--- config.mk ---
export PLATFORM = asap7
export DESIGN_NAME = free_list
export DESIGN_NICKNAME = d
export VERILOG_FILES = /design/src/rtl/sys_defs_pkg.sv /design/src/rtl/free_list.sv
export SDC_FILE = /design/constraint.sdc
export NUM_CORES = 1
export LEC_CHECK = 0
export BUFFER_PORTS_ARGS = -buffer_cell BUFx3_ASAP7_75t_R
export CORE_ASPECT_RATIO = 1.25
export CORE_MARGIN = 2.5
export CORE_UTILIZATION = 60
export CORNER = TC
export DETAILED_ROUTE_END_ITERATION = 16
export PLACE_DENSITY_LB_ADDON = 0.1
export SLEW_MARGIN = 15
export SYNTH_ARGS = -nofsm -noshare
export SYNTH_HDL_FRONTEND = slang
export SYNTH_SLANG_ARGS = --single-unit
--- constraint.sdc ---
# times in ps, capacitances in fF
create_clock -name clk -period 410 [get_ports clk]
set_input_delay 41 -clock clk [delete_from_list [all_inputs] [get_ports clk]]
set_output_delay 41 -clock clk [all_outputs]
set_load 5 [all_outputs]
--- src/rtl/sys_defs_pkg.sv ---
// Shared machine parameters for the rename stage: register file sizes,
// free-list pointer widths and the branch resolution encoding from the ROB.
package sys_defs_pkg;

  localparam int PRF_NUM    = 64;
  localparam int ARF_NUM    = 32;
  localparam int FL_NUM     = PRF_NUM - ARF_NUM;
  localparam int FL_PTR_W   = $clog2(FL_NUM);
  localparam int PRF_IDX_W  = $clog2(PRF_NUM);
  localparam int BR_STATE_W = 2;

  typedef enum logic [BR_STATE_W-1:0] {
    BR_NONE       = 2'd0,
    BR_PR_CORRECT = 2'd1,
    BR_PR_WRONG   = 2'd2
  } br_state_e;

endpackage

--- src/rtl/free_list.sv ---
// Physical register free list: circular FIFO of free tags, popped at dispatch,
// pushed at retire, with head rollback on branch misprediction.
module free_list #(
  parameter int FL_NUM  = sys_defs_pkg::FL_NUM,
  parameter int ARF_NUM = sys_defs_pkg::ARF_NUM
) (
  input  logic                                clk,
  input  logic                                rst,
  input  logic                                dispatch_en_i,
  input  logic                                retire_en_i,
  input  logic [sys_defs_pkg::PRF_IDX_W-1:0]  retire_tag_i,
  input  logic [sys_defs_pkg::BR_STATE_W-1:0] br_state_i,
  input  logic [sys_defs_pkg::FL_PTR_W:0]     rc_head_i,
  output logic [sys_defs_pkg::PRF_IDX_W-1:0]  free_tag_o,
  output logic [sys_defs_pkg::FL_PTR_W:0]     head_o,
  output logic                                empty_o,
  output logic [sys_defs_pkg::FL_PTR_W:0]     count_o
);

  localparam int IW = sys_defs_pkg::FL_PTR_W;
  localparam int TW = sys_defs_pkg::PRF_IDX_W;
  localparam logic [IW:0] FULL_COUNT = FL_NUM[IW:0];

  logic [TW-1:0] entries [FL_NUM];
  logic [IW:0]   head;
  logic [IW:0]   tail;
  logic          empty;
  logic          recover;
  logic          pop;
  logic          push;

  assign empty   = (head == tail);
  assign recover = (br_state_i == sys_defs_pkg::BR_PR_WRONG);
  assign pop     = dispatch_en_i && !empty && !recover;
  assign push    = retire_en_i;

  assign free_tag_o = entries[head[IW-1:0]];
  assign head_o     = head;
  assign empty_o    = empty;
  assign count_o    = tail - head;

  // Reset leaves the FIFO full of the tags not claimed by the architectural map.
  always_ff @(posedge clk or negedge rst) begin
    if (!rst) begin
      head <= '0;
      tail <= {1'b1, {IW{1'b0}}};
    end else begin
      if (recover) begin
        head <= rc_head_i;
      end else if (pop) begin
        head <= head + 1'b1;
      end
      if (push) begin
        tail <= tail + 1'b1;
      end
    end
  end

  always_ff @(posedge clk or negedge rst) begin
    if (!rst) begin
      for (int i = 0; i < FL_NUM; i++) begin
        entries[i] <= TW'(ARF_NUM + i);
      end
    end else if (push) begin
      entries[tail[IW-1:0]] <= retire_tag_i;
    end
  end

  // A push into a full list would overwrite a tag that is still free.
  no_push_when_full: assert property (@(posedge clk) disable iff (!rst)
    !(retire_en_i && (count_o == FULL_COUNT)));

endmodule

==> results.tsv, run 1 <==
stage	metric	value	unit
pwr	ir_drop	6530	µV
setup_path	r2r_setup_slack	46	ps
floorplan	chipHeight	23.4	µm
global_routing	track_usage	9.81	%
detailed_routing	m2_length	1210	µm
detailed_routing	drc_errors	0	
setup_path	r2r-start	head_o[1]	
placed_design	hpwl	2400	µm
setup_path	critPathLaunchType	flop	
detailed_routing	dr_wl_m4	484	µm
timing	finalClockSkew	4.54	ps
pwr	p_int	2170	µW
pwr	fin_total_pwr	3370	µW
timing	min_period	451	ps
floorplan	start_util	61.1	%
cts	h-tree-depth	1	
finish	layout-drive-gt1-share	32.1	%
finish	final_core_util	69.8	%
detailed_routing	wl_per_cell	2.54	µm
global_routing	overflow	0	
timing	worstMarginPinSlew	267	ps
cts	clock-sinks	204	
timing	hold_viol_final	0	
logic_synthesis	synth.cell_area	162	µm²
detailed_routing	vias	11600	
detailed_routing	ant_nets	0	
outcome	failed_checks	setup timing	
timing	relSlewSlack	16.4	%
setup_path	critical_path_class	reg2out	
detailed_routing	via_per_inst	7.65	
setup_path	crit_arrival	410	ps
cts	clockBufferDepth	3	
logic_synthesis	ys_seq_elements	204	
pwr	p_switching	1190	µW
pwr	p_leak	0.127	µW
detailed_routing	wl_m3	2040	µm
timing	rsz0062_at_grt	yes	
placed_design	port_buffers	36	
timing	fmax	2220	MHz
finish	area_growth	14.1	%
detailed_routing	routed_wirelength	3850	µm
global_routing	grt_max_degree	54	
finish	regArea	77.3	µm²
placed_design	gp_congestion	0.579	
pwr	power.share.sequential	36.7	%
logic_synthesis	ys.warnings.count	1	
worst_hold_path	hp-class	in2async	
logic_synthesis	ys_types	36	
timing	slew_violations	0	
setup_path	path_max_fanout	13	
pwr	p_clk_share	12.5	%
floorplan	die_w	19.7	µm
cts	clk_latency	94	ps
floorplan	io_pins	37	
logic_synthesis	ys.flop_type	DFFASRHQNx1	
finish	antenna-diode-count	0	
flow_run	drv_cap	0	
detailed_routing	drt_iter0_markers	318	
setup_path	endpoint_kind	output pin	
finish	fin_nets	1389	
logic_synthesis	yosysSeqAreaShare	47.8	%
timing	fin_crit_sh	110	%
cts	tritoncts	done	
global_routing	grt_pass1_wl	5790	µm
setup_path	rr_worst_depth	9	
global_routing	first_global_vias	10000	
pwr	p_sw_share	35.4	%
finish	multi_input_area	75.2	µm²
cts	cts_buffers	23	
floorplan	die_area	460	µm²
timing	finalSetupViolCount	8	
floorplan	core_area	265	µm²
outcome	status	complete, but fails checks	
logic_synthesis	async_flop_share	100	%
pwr	power_density	18200	nW/µm²
setup_path	required	369	ps
logic_synthesis	syn_inst	1119	
timing	worst_slack	-41.4	ps
placed_design	pre_cts_ws	41.8	ps
setup_path	timing.rr.end	head_o[4]	
floorplan	rows	67	
logic_synthesis	avgSynthCellArea	0.145	µm²
cts	clk_pin_slew	16	ps
finish	n_fill_cell	1380	
cts	clockRootBuffer	BUFx4	
pwr	power_frac_comb	50.8	%
detailed_routing	dr.pass1.iters	4	
timing	tns	-254	ps
## sequential cells by signal (all words and copies together), names as in the netlist
name,cells
head_o,6
entries,192
tail,6
## synthesized netlist by cell type, types with 3 or more instances
cell / count / area (µm²)
AND2x2: 85 / 7.44
XOR2x2: 5 / 0.802
BUFx6f: 9 / 1.31
AO21x2: 4 / 0.408
BUFx4f: 3 / 0.350
OAI21x1: 6 / 0.700
AND3x1: 23 / 2.01
AOI22x1: 7 / 1.02
OA211x2: 34 / 3.97
AO221x1: 16 / 2.33
DFFASRHQNx1: 204 / 77.3
OA21x2: 128 / 13.1
OR3x1: 21 / 1.84
BUFx2: 59 / 4.30
AO21x1: 172 / 15.0
OR2x2: 11 / 0.962
INVx1: 48 / 2.10
BUFx3: 19 / 1.66
AOI21x1: 4 / 0.467
XNOR2x1: 5 / 0.875
XNOR2x2: 8 / 1.28
NOR2x1: 91 / 7.96
NAND2x1: 138 / 12.1
MAJx2: 4 / 0.525
## what timing repair did
action	in CTS	in global routing
endpoints found under the setup margin	9	8
endpoints found under the hold margin	53	0
hold buffers	27	0
pin swaps	3	4
cloned	6	1
gates resized for setup	46	14
setup buffers	13	8
## cell type report
class / count / area share (%)
Sequential cell: 204 / 41.9
Clock buffer: 35 / 2.72
Tap cell: 134 / 2.12
Inverter: 50 / 1.28
Multi-Input combinational cell: 774 / 40.7
Tie cell: 204 / 4.83
Timing Repair Buffer: 113 / 6.47
## worst max-delay path: stages (launching register included)
cell and delay [ps]:
DFFASRHQNx1 62, BUFx3 27, BUFx6f 23, AND2x4 23, AO21x1 21, AO221x1 38, AO21x1 28, OA211x2 41
AOI21x1 19, BUFx3 27
## logic make-up (layout without fill, tap and decap cells)
kind of cell               after synthesis  count (layout)  synth area share (%)
AOI/OAI and AO/OA                      374             374                  23.3
xor gates and xnor gates                18              18                  1.83
adders and majority gates                5               5                 0.451
buffers and inverters                  140             198                  6.11
DFF                                    204             204                  47.8
other                                    1             204                0.0270
and+or+nand+nor                        377             377                  20.5
## placed cells by master, fill, tap and decap left out, types with 3 or more instances in the layout
master / instances
DFFASRHQNx1: 204
BUFx6f: 18
NOR2x1: 90
AOI22x1: 7
INVx1: 45
AND3x1: 23
INVx2: 3
AOI21x1: 4
BUFx4: 5
OA21x2: 128
TIEHIx1: 204
MAJx2: 4
OR3x1: 21
BUFx8: 23
AO221x1: 16
XNOR2x2: 8
OR2x2: 11
OA211x2: 34
AND2x2: 77
AO21x1: 172
BUFx12f: 5
OAI21x1: 6
XNOR2x1: 5
AO21x2: 4
BUFx3: 56
AND2x4: 9
BUFx2: 36
NAND2x1: 136
XOR2x2: 5
## routing by layer
metal | global-route usage, % | part of all wire (%)
M7 | 0 | 0
M6 | 0 | 0
M5 | 1.87 | 2.9
M4 | 1.89 | 13
M3 | 22.1 | 53
M2 | 21.4 | 31
## how the worst max path moves through the flow
stage                    from             to  slack (ps)
floorplan           head_o[0]     count_o[4]          48
global placement    head_o[0]  free_tag_o[5]          43
detailed placement  head_o[0]  free_tag_o[5]          42
CTS                 head_o[0]  free_tag_o[5]         -34
global route        head_o[0]  free_tag_o[0]         -49
finish              head_o[0]  free_tag_o[5]         -41
## stage by stage
step                hold WS [ps]  instances  area, µm²
global placement            53.6       1425        173
floorplan                   14.3       1322        171
CTS                         1.18       1506        183
finish                      1.75       1514        185
global route               0.566       1514        185
detailed placement          53.5       1425        173
## power groups by stage
stage	combinational (µW)	sequential, µW	clock, µW
global route	1770	1250	438
global placement	1540	1250	0
detailed placement	1550	1250	0
CTS	1660	1240	421
floorplan	1350	1210	0
finish	1710	1230	421
(Power assumes the default switching activity.)
==> inputs of run 2 (changes only) <==
--- a/config.mk
+++ b/config.mk
@@ -5,10 +5,11 @@
 export SDC_FILE = /design/constraint.sdc
 export NUM_CORES = 1
 export LEC_CHECK = 0
+export ABC_AREA = 1
 export BUFFER_PORTS_ARGS = -buffer_cell BUFx3_ASAP7_75t_R
 export CORE_ASPECT_RATIO = 1.25
 export CORE_MARGIN = 2.5
-export CORE_UTILIZATION = 60
+export CORE_UTILIZATION = 55
 export CORNER = TC
 export DETAILED_ROUTE_END_ITERATION = 16
 export PLACE_DENSITY_LB_ADDON = 0.1
==> results.tsv, run 2 <==
stage	metric	value	unit
outcome	status	complete, but fails checks	
outcome	failed_checks	setup timing	
flow_run	drv_cap	0	
cts	clockBufferDepth	3	
timing	rsz0062_at_grt	yes	
timing	tns	-140	ps
placed_design	gp_congestion	0.563	
pwr	power_density	15600	nW/µm²
detailed_routing	ant_nets	0	
logic_synthesis	yosysTopAreaCellShare	44.9	%
finish	layout-drive-gt1-share	20.4	%
logic_synthesis	synth_largest_area_cell	DFFASRHQNx1	
timing	finalClockSkew	9.11	ps
global_routing	first_global_vias	10500	
timing	min_period	435	ps
cts	tritoncts	done	
cts	clockRootBuffer	BUFx4	
cts	h-tree-depth	1	
detailed_routing	dr.pass1.iters	4	
cts	clk_pin_slew	17	ps
timing	slew_violations	0	
cts	clock-sinks	204	
finish	top_register	entries	
cts	clk_latency	101	ps
timing	fin_crit_sh	106	%
global_routing	track_usage	9.54	%
floorplan	io_pins	37	
logic_synthesis	ys.flop_type	DFFASRHQNx1	
finish	antenna-diode-count	0	
logic_synthesis	ys_types	30	
floorplan	core_area	307	µm²
cts	cts_buffers	25	
placed_design	port_buffers	36	
finish	fin_area	199	µm²
detailed_routing	dr_wl_m4	558	µm
timing	relSlewSlack	41.1	%
setup_path	timing.rr.end	head_o[1]	
finish	fin_nets	1561	
logic_synthesis	ys_top_cells_by_area	DFFASRHQNx1, NAND2x1, NOR2x1, AO21x1, OAI21x1	
logic_synthesis	yosysSeqAreaShare	44.9	%
detailed_routing	vias	12300	
floorplan	die_w	20.8	µm
logic_synthesis	post_synth_most_frequent_cells	DFFASRHQNx1, NAND2x1, NOR2x1	
pwr	fin_total_pwr	3110	µW
floorplan	chipHeight	24.8	µm
floorplan	start_util	56.2	%
detailed_routing	wl_m3	2140	µm
timing	finalSetupViolCount	7	
setup_path	required	369	ps
setup_path	rr_worst_depth	9	
finish	final_cell_mix	DFFASRHQNx1, TIEHIx1, NAND2x1	
finish	final_core_util	65.0	%
logic_synthesis	avgSynthCellArea	0.136	µm²
logic_synthesis	async_flop_share	100	%
placed_design	hpwl	2620	µm
logic_synthesis	synth.most_common_cell	DFFASRHQNx1	
setup_path	critical_path_class	reg2out	
pwr	p_leak	0.135	µW
detailed_routing	wl_per_cell	2.49	µm
pwr	ir_drop	11800	µV
global_routing	grt_pass1_wl	6220	µm
timing	hold_viol_final	0	
detailed_routing	drc_errors	0	
logic_synthesis	syn_inst	1264	
detailed_routing	via_per_inst	7.23	
finish	area_growth	15.7	%
logic_synthesis	synth.cell_area	172	µm²
placed_design	place_area	184	µm²
detailed_routing	routed_wirelength	4230	µm
setup_path	r2r_setup_slack	55	ps
timing	worstMarginPinSlew	188	ps
global_routing	overflow	0	
setup_path	path_max_fanout	16	
detailed_routing	drt_iter0_markers	307	
finish	largest_reg_flops	192	
timing	fmax	2300	MHz
setup_path	crit_arrival	394	ps
setup_path	r2r-start	head_o[0]	
floorplan	die_area	516	µm²
worst_hold_path	hp-class	in2async	
setup_path	setup.worst_path.start	head_o[0]	
detailed_routing	m2_length	1420	µm
global_routing	grt_max_degree	73	
logic_synthesis	ys_seq_elements	204	
timing	worst_slack	-24.6	ps
setup_path	endpoint_kind	output pin	
floorplan	rows	72	
logic_synthesis	ys.warnings.count	1	
setup_path	critPathLaunchType	flop	
==> run 2: worst max path at each step <==
stage | to | cells after the start
global route | free_tag_o[1] | 9
finish | free_tag_o[2] | 10
detailed placement | free_tag_o[1] | 9
floorplan | count_o[1] | 5
global placement | free_tag_o[3] | 9
CTS | free_tag_o[2] | 11
==> run 2: timing repair <==
action                     in CTS  in global routing
hold buffers                   36                  2
gates resized for setup        47                 16
hold endpoints to repair      150                  6
pin swaps                       8                 16
gates cloned                    7                  3
setup endpoints to repair      10                  9
setup buffers                  15                 16
==> run 2: cell families (layout without fill, tap and decap cells) <==
kind of cell	after synthesis	after routing	synth area share [%]
and+or+nand+nor	431	431	22.5
AOI/OAI and AO/OA	383	383	23.1
buffers and inverters	226	317	7.65
DFF	204	204	44.9
xor gates and xnor gates	16	16	1.49
adders and majority gates	3	3	0.271
other	1	204	0.0254
==> run 2: metal layers <==
layer / global-route usage [%] / vias to the layer above / share of wire [%]
M5: 1.95 / 2 / 2.6
M7: 0 / - / 0
M6: 0 / 0 / 0.047
M4: 1.80 / 87 / 13
M2: 22.7 / 6901 / 34
M3: 19.8 / 955 / 51
M1: - / 4356 / -
==> run 2: area by class of cell <==
class | count | area (µm²)
fill | 1668 | 107
multi-input combinational | 833 | 81.9
sequential | 204 | 77.3
timing repair buffer | 142 | 14.5
tie | 204 | 8.92
clock buffer | 42 | 6.30
inverter | 132 | 5.90
tap | 144 | 4.20
clock inverter | 1 | 0.0729
==> run 2: metrics by stage <==
step | hold WS (ps) | cells | worst slack, ps
after detailed placement | 43.7 | 1581 | 40.5
after floorplan | 14.3 | 1467 | 79.0
after CTS | 1.37 | 1682 | -25.3
final | 4.53 | 1702 | -24.6
after global routing | 1.99 | 1702 | -36.8
after global placement | 44.7 | 1581 | 43.3
==> run 2: critical path, cell delays in order, from the launching register on <==
cell,delay [ps]
DFFASRHQNx1,75
BUFx6f,31
NOR2x2,21
BUFx6f,34
NAND2x1,19
OAI21x1,15
OAI21x1,16
AOI21x1,14
NOR2x1,17
NOR2x1,18
BUFx3,27
==> run 2: report_power, final <==
part           switching, µW  internal [µW]
clock network            212            286
logic                    879            671
registers                144            917
==> inputs of run 3 (changes only) <==
--- a/config.mk
+++ b/config.mk
@@ -11,6 +11,7 @@
 export CORE_MARGIN = 2.5
 export CORE_UTILIZATION = 55
 export CORNER = TC
+export CTS_BUF_LIST = BUFx2_ASAP7_75t_R BUFx4_ASAP7_75t_R BUFx8_ASAP7_75t_R
 export DETAILED_ROUTE_END_ITERATION = 16
 export PLACE_DENSITY_LB_ADDON = 0.1
 export SLEW_MARGIN = 15
==> results.tsv, run 3 (synthesis results as in run 2) <==
stage	metric	value	unit
timing	relSlewSlack	41.5	%
detailed_routing	drt_iter0_markers	269	
outcome	failed_checks	setup timing	
cts	tritoncts	done	
cts	h-tree-depth	1	
timing	hold_viol_final	0	
cts	clk_latency	101	ps
global_routing	grt.busiest_layer	M2	
global_routing	grt_pass1_wl	6230	µm
timing	finalClockSkew	8.73	ps
timing	slew_violations	0	
finish	fin_nets	1560	
setup_path	r2r-start	head_o[0]	
cts	clock-sinks	204	
placed_design	gp_congestion	0.563	
global_routing	use_m2	22.8	%
placed_design	pre_cts_ws	40.5	ps
floorplan	chipHeight	24.8	µm
timing	rsz0062_at_grt	yes	
floorplan	io_pins	37	
cts	cts_buffers	25	
setup_path	critical_path_class	reg2out	
floorplan	rows	72	
pwr	p_leak	0.134	µW
detailed_routing	wl_per_cell	2.48	µm
finish	antenna-diode-count	0	
setup_path	required	369	ps
setup_path	critPathLaunchType	flop	
cts	clockBufferDepth	3	
global_routing	track_usage	9.57	%
finish	top_register	entries	
flow_run	drv_cap	0	
pwr	ir_drop	11800	µV
outcome	status	complete, but fails checks	
timing	worstMarginPinSlew	187	ps
global_routing	grt_use_m3	19.8	%
global_routing	first_global_vias	10500	
setup_path	endpoint_kind	output pin	
pwr	power_density	15500	nW/µm²
timing	fin_crit_sh	106	%
timing	worst_slack	-24.6	ps
setup_path	setup.worst_path.start	head_o[0]	
setup_path	rr_worst_depth	9	
worst_hold_path	hp-class	in2async	
timing	fmax	2300	MHz
floorplan	die_area	516	µm²
setup_path	path_max_fanout	5	
timing	min_period	435	ps
finish	n_fill_cell	1675	
finish	layout-drive-gt1-share	20.4	%
detailed_routing	drc_errors	0	
cts	clk_pin_slew	16	ps
setup_path	timing.rr.end	head_o[1]	
floorplan	core_area	307	µm²
placed_design	hpwl	2620	µm
detailed_routing	ant_nets	0	
detailed_routing	routed_wirelength	4220	µm
global_routing	grtUsagem4	1.88	%
detailed_routing	dr.pass1.iters	4	
finish	largest_reg_flops	192	
placed_design	port_buffers	36	
setup_path	r2r_setup_slack	53	ps
finish	final_core_util	64.8	%
setup_path	endpoint	free_tag_o[1]	
global_routing	overflow	0	
cts	clockRootBuffer	BUFx4	
timing	finalSetupViolCount	7	
floorplan	die_w	20.8	µm
placed_design	placedCellCount	1581	
finish	final_cell_mix	DFFASRHQNx1, TIEHIx1, NAND2x1	
detailed_routing	vias	12200	
floorplan	start_util	56.2	%
setup_path	crit_arrival	394	ps
finish	area_growth	15.4	%
finish	finalNonFillerCells	1701	
global_routing	grt_max_degree	73	
detailed_routing	via_per_inst	7.16	
==> run 3: cell type report <==
type	count	area, µm²	area share, %
clock inverters	4	0.248	0.125
tie cells	204	8.92	4.49
well taps	144	4.20	2.11
flip-flops and latches	204	77.3	38.9
clock buffers	39	5.69	2.86
inverters	132	5.89	2.96
multi-input cells	833	81.9	41.2
repair buffers	141	14.5	7.28
==> run 3: per-layer routing <==
| metal | vias up | part of all wire (%) | routed length (µm) |
|---|---|---|---|
| M1 | 4354 | - | - |
| M2 | 6814 | 34 | 1420 |
| M3 | 934 | 50 | 2130 |
| M4 | 77 | 14 | 574 |
| M5 | 0 | 2.5 | 104 |
| M6 | 0 | 0 | 0 |
| M7 | - | 0 | 0 |
==> run 3: worst min-delay path by stage <==
stage	start	to	depth (start not counted)
final	rst	entries[106]	5
after global routing	retire_tag_i[1]	entries[109]	3
after CTS	retire_tag_i[5]	entries[35]	3
after detailed placement	rst	entries[118]	1
after global placement	rst	entries[118]	1
after floorplan	rst	entries[0]	0
==> run 3: worst max-delay path, stage by stage, from the launching register on <==
cell	delay, ps
DFFASRHQNx1	77
BUFx6f	32
INVx5	13
NOR2x2	16
BUFx3	30
NAND2x1	16
NAND2x1	13
OAI21x1	17
OAI21x1	16
NOR2x1	15
NOR2x1	16
BUFx3	26
==> run 3: what timing repair did <==
action | 4_1_cts | 5_1_grt
pin swaps | 7 | 13
gates resized for setup | 46 | 17
cloned | 7 | 3
endpoints found under the hold margin | 147 | 6
endpoints found under the setup margin | 10 | 9
setup buffers | 15 | 16
hold buffers | 35 | 2
==> run 3: power breakdown <==
group	switching (µW)	leakage (µW)	internal, µW
combinational	877	0.0908	673
clock	212	0.00765	258
sequential	144	0.0358	917
total	1230	0.134	1850
==> run 3: per-stage QoR <==
| step | setup TNS [ps] | total power [µW] | hold slack (ps) | cell area (µm²) |
|---|---|---|---|---|
| 6_report | -138 | 3080 | 5.37 | 199 |
| 3_3_place_gp | 0 | 2490 | 44.7 | 184 |
| 4_1_cts | -158 | 3030 | 1.72 | 196 |
| 3_5_place_dp | 0 | 2500 | 43.7 | 184 |
| 2_1_floorplan | 0 | 2270 | 14.3 | 181 |
| 5_1_grt | -233 | 3180 | 2.54 | 199 |
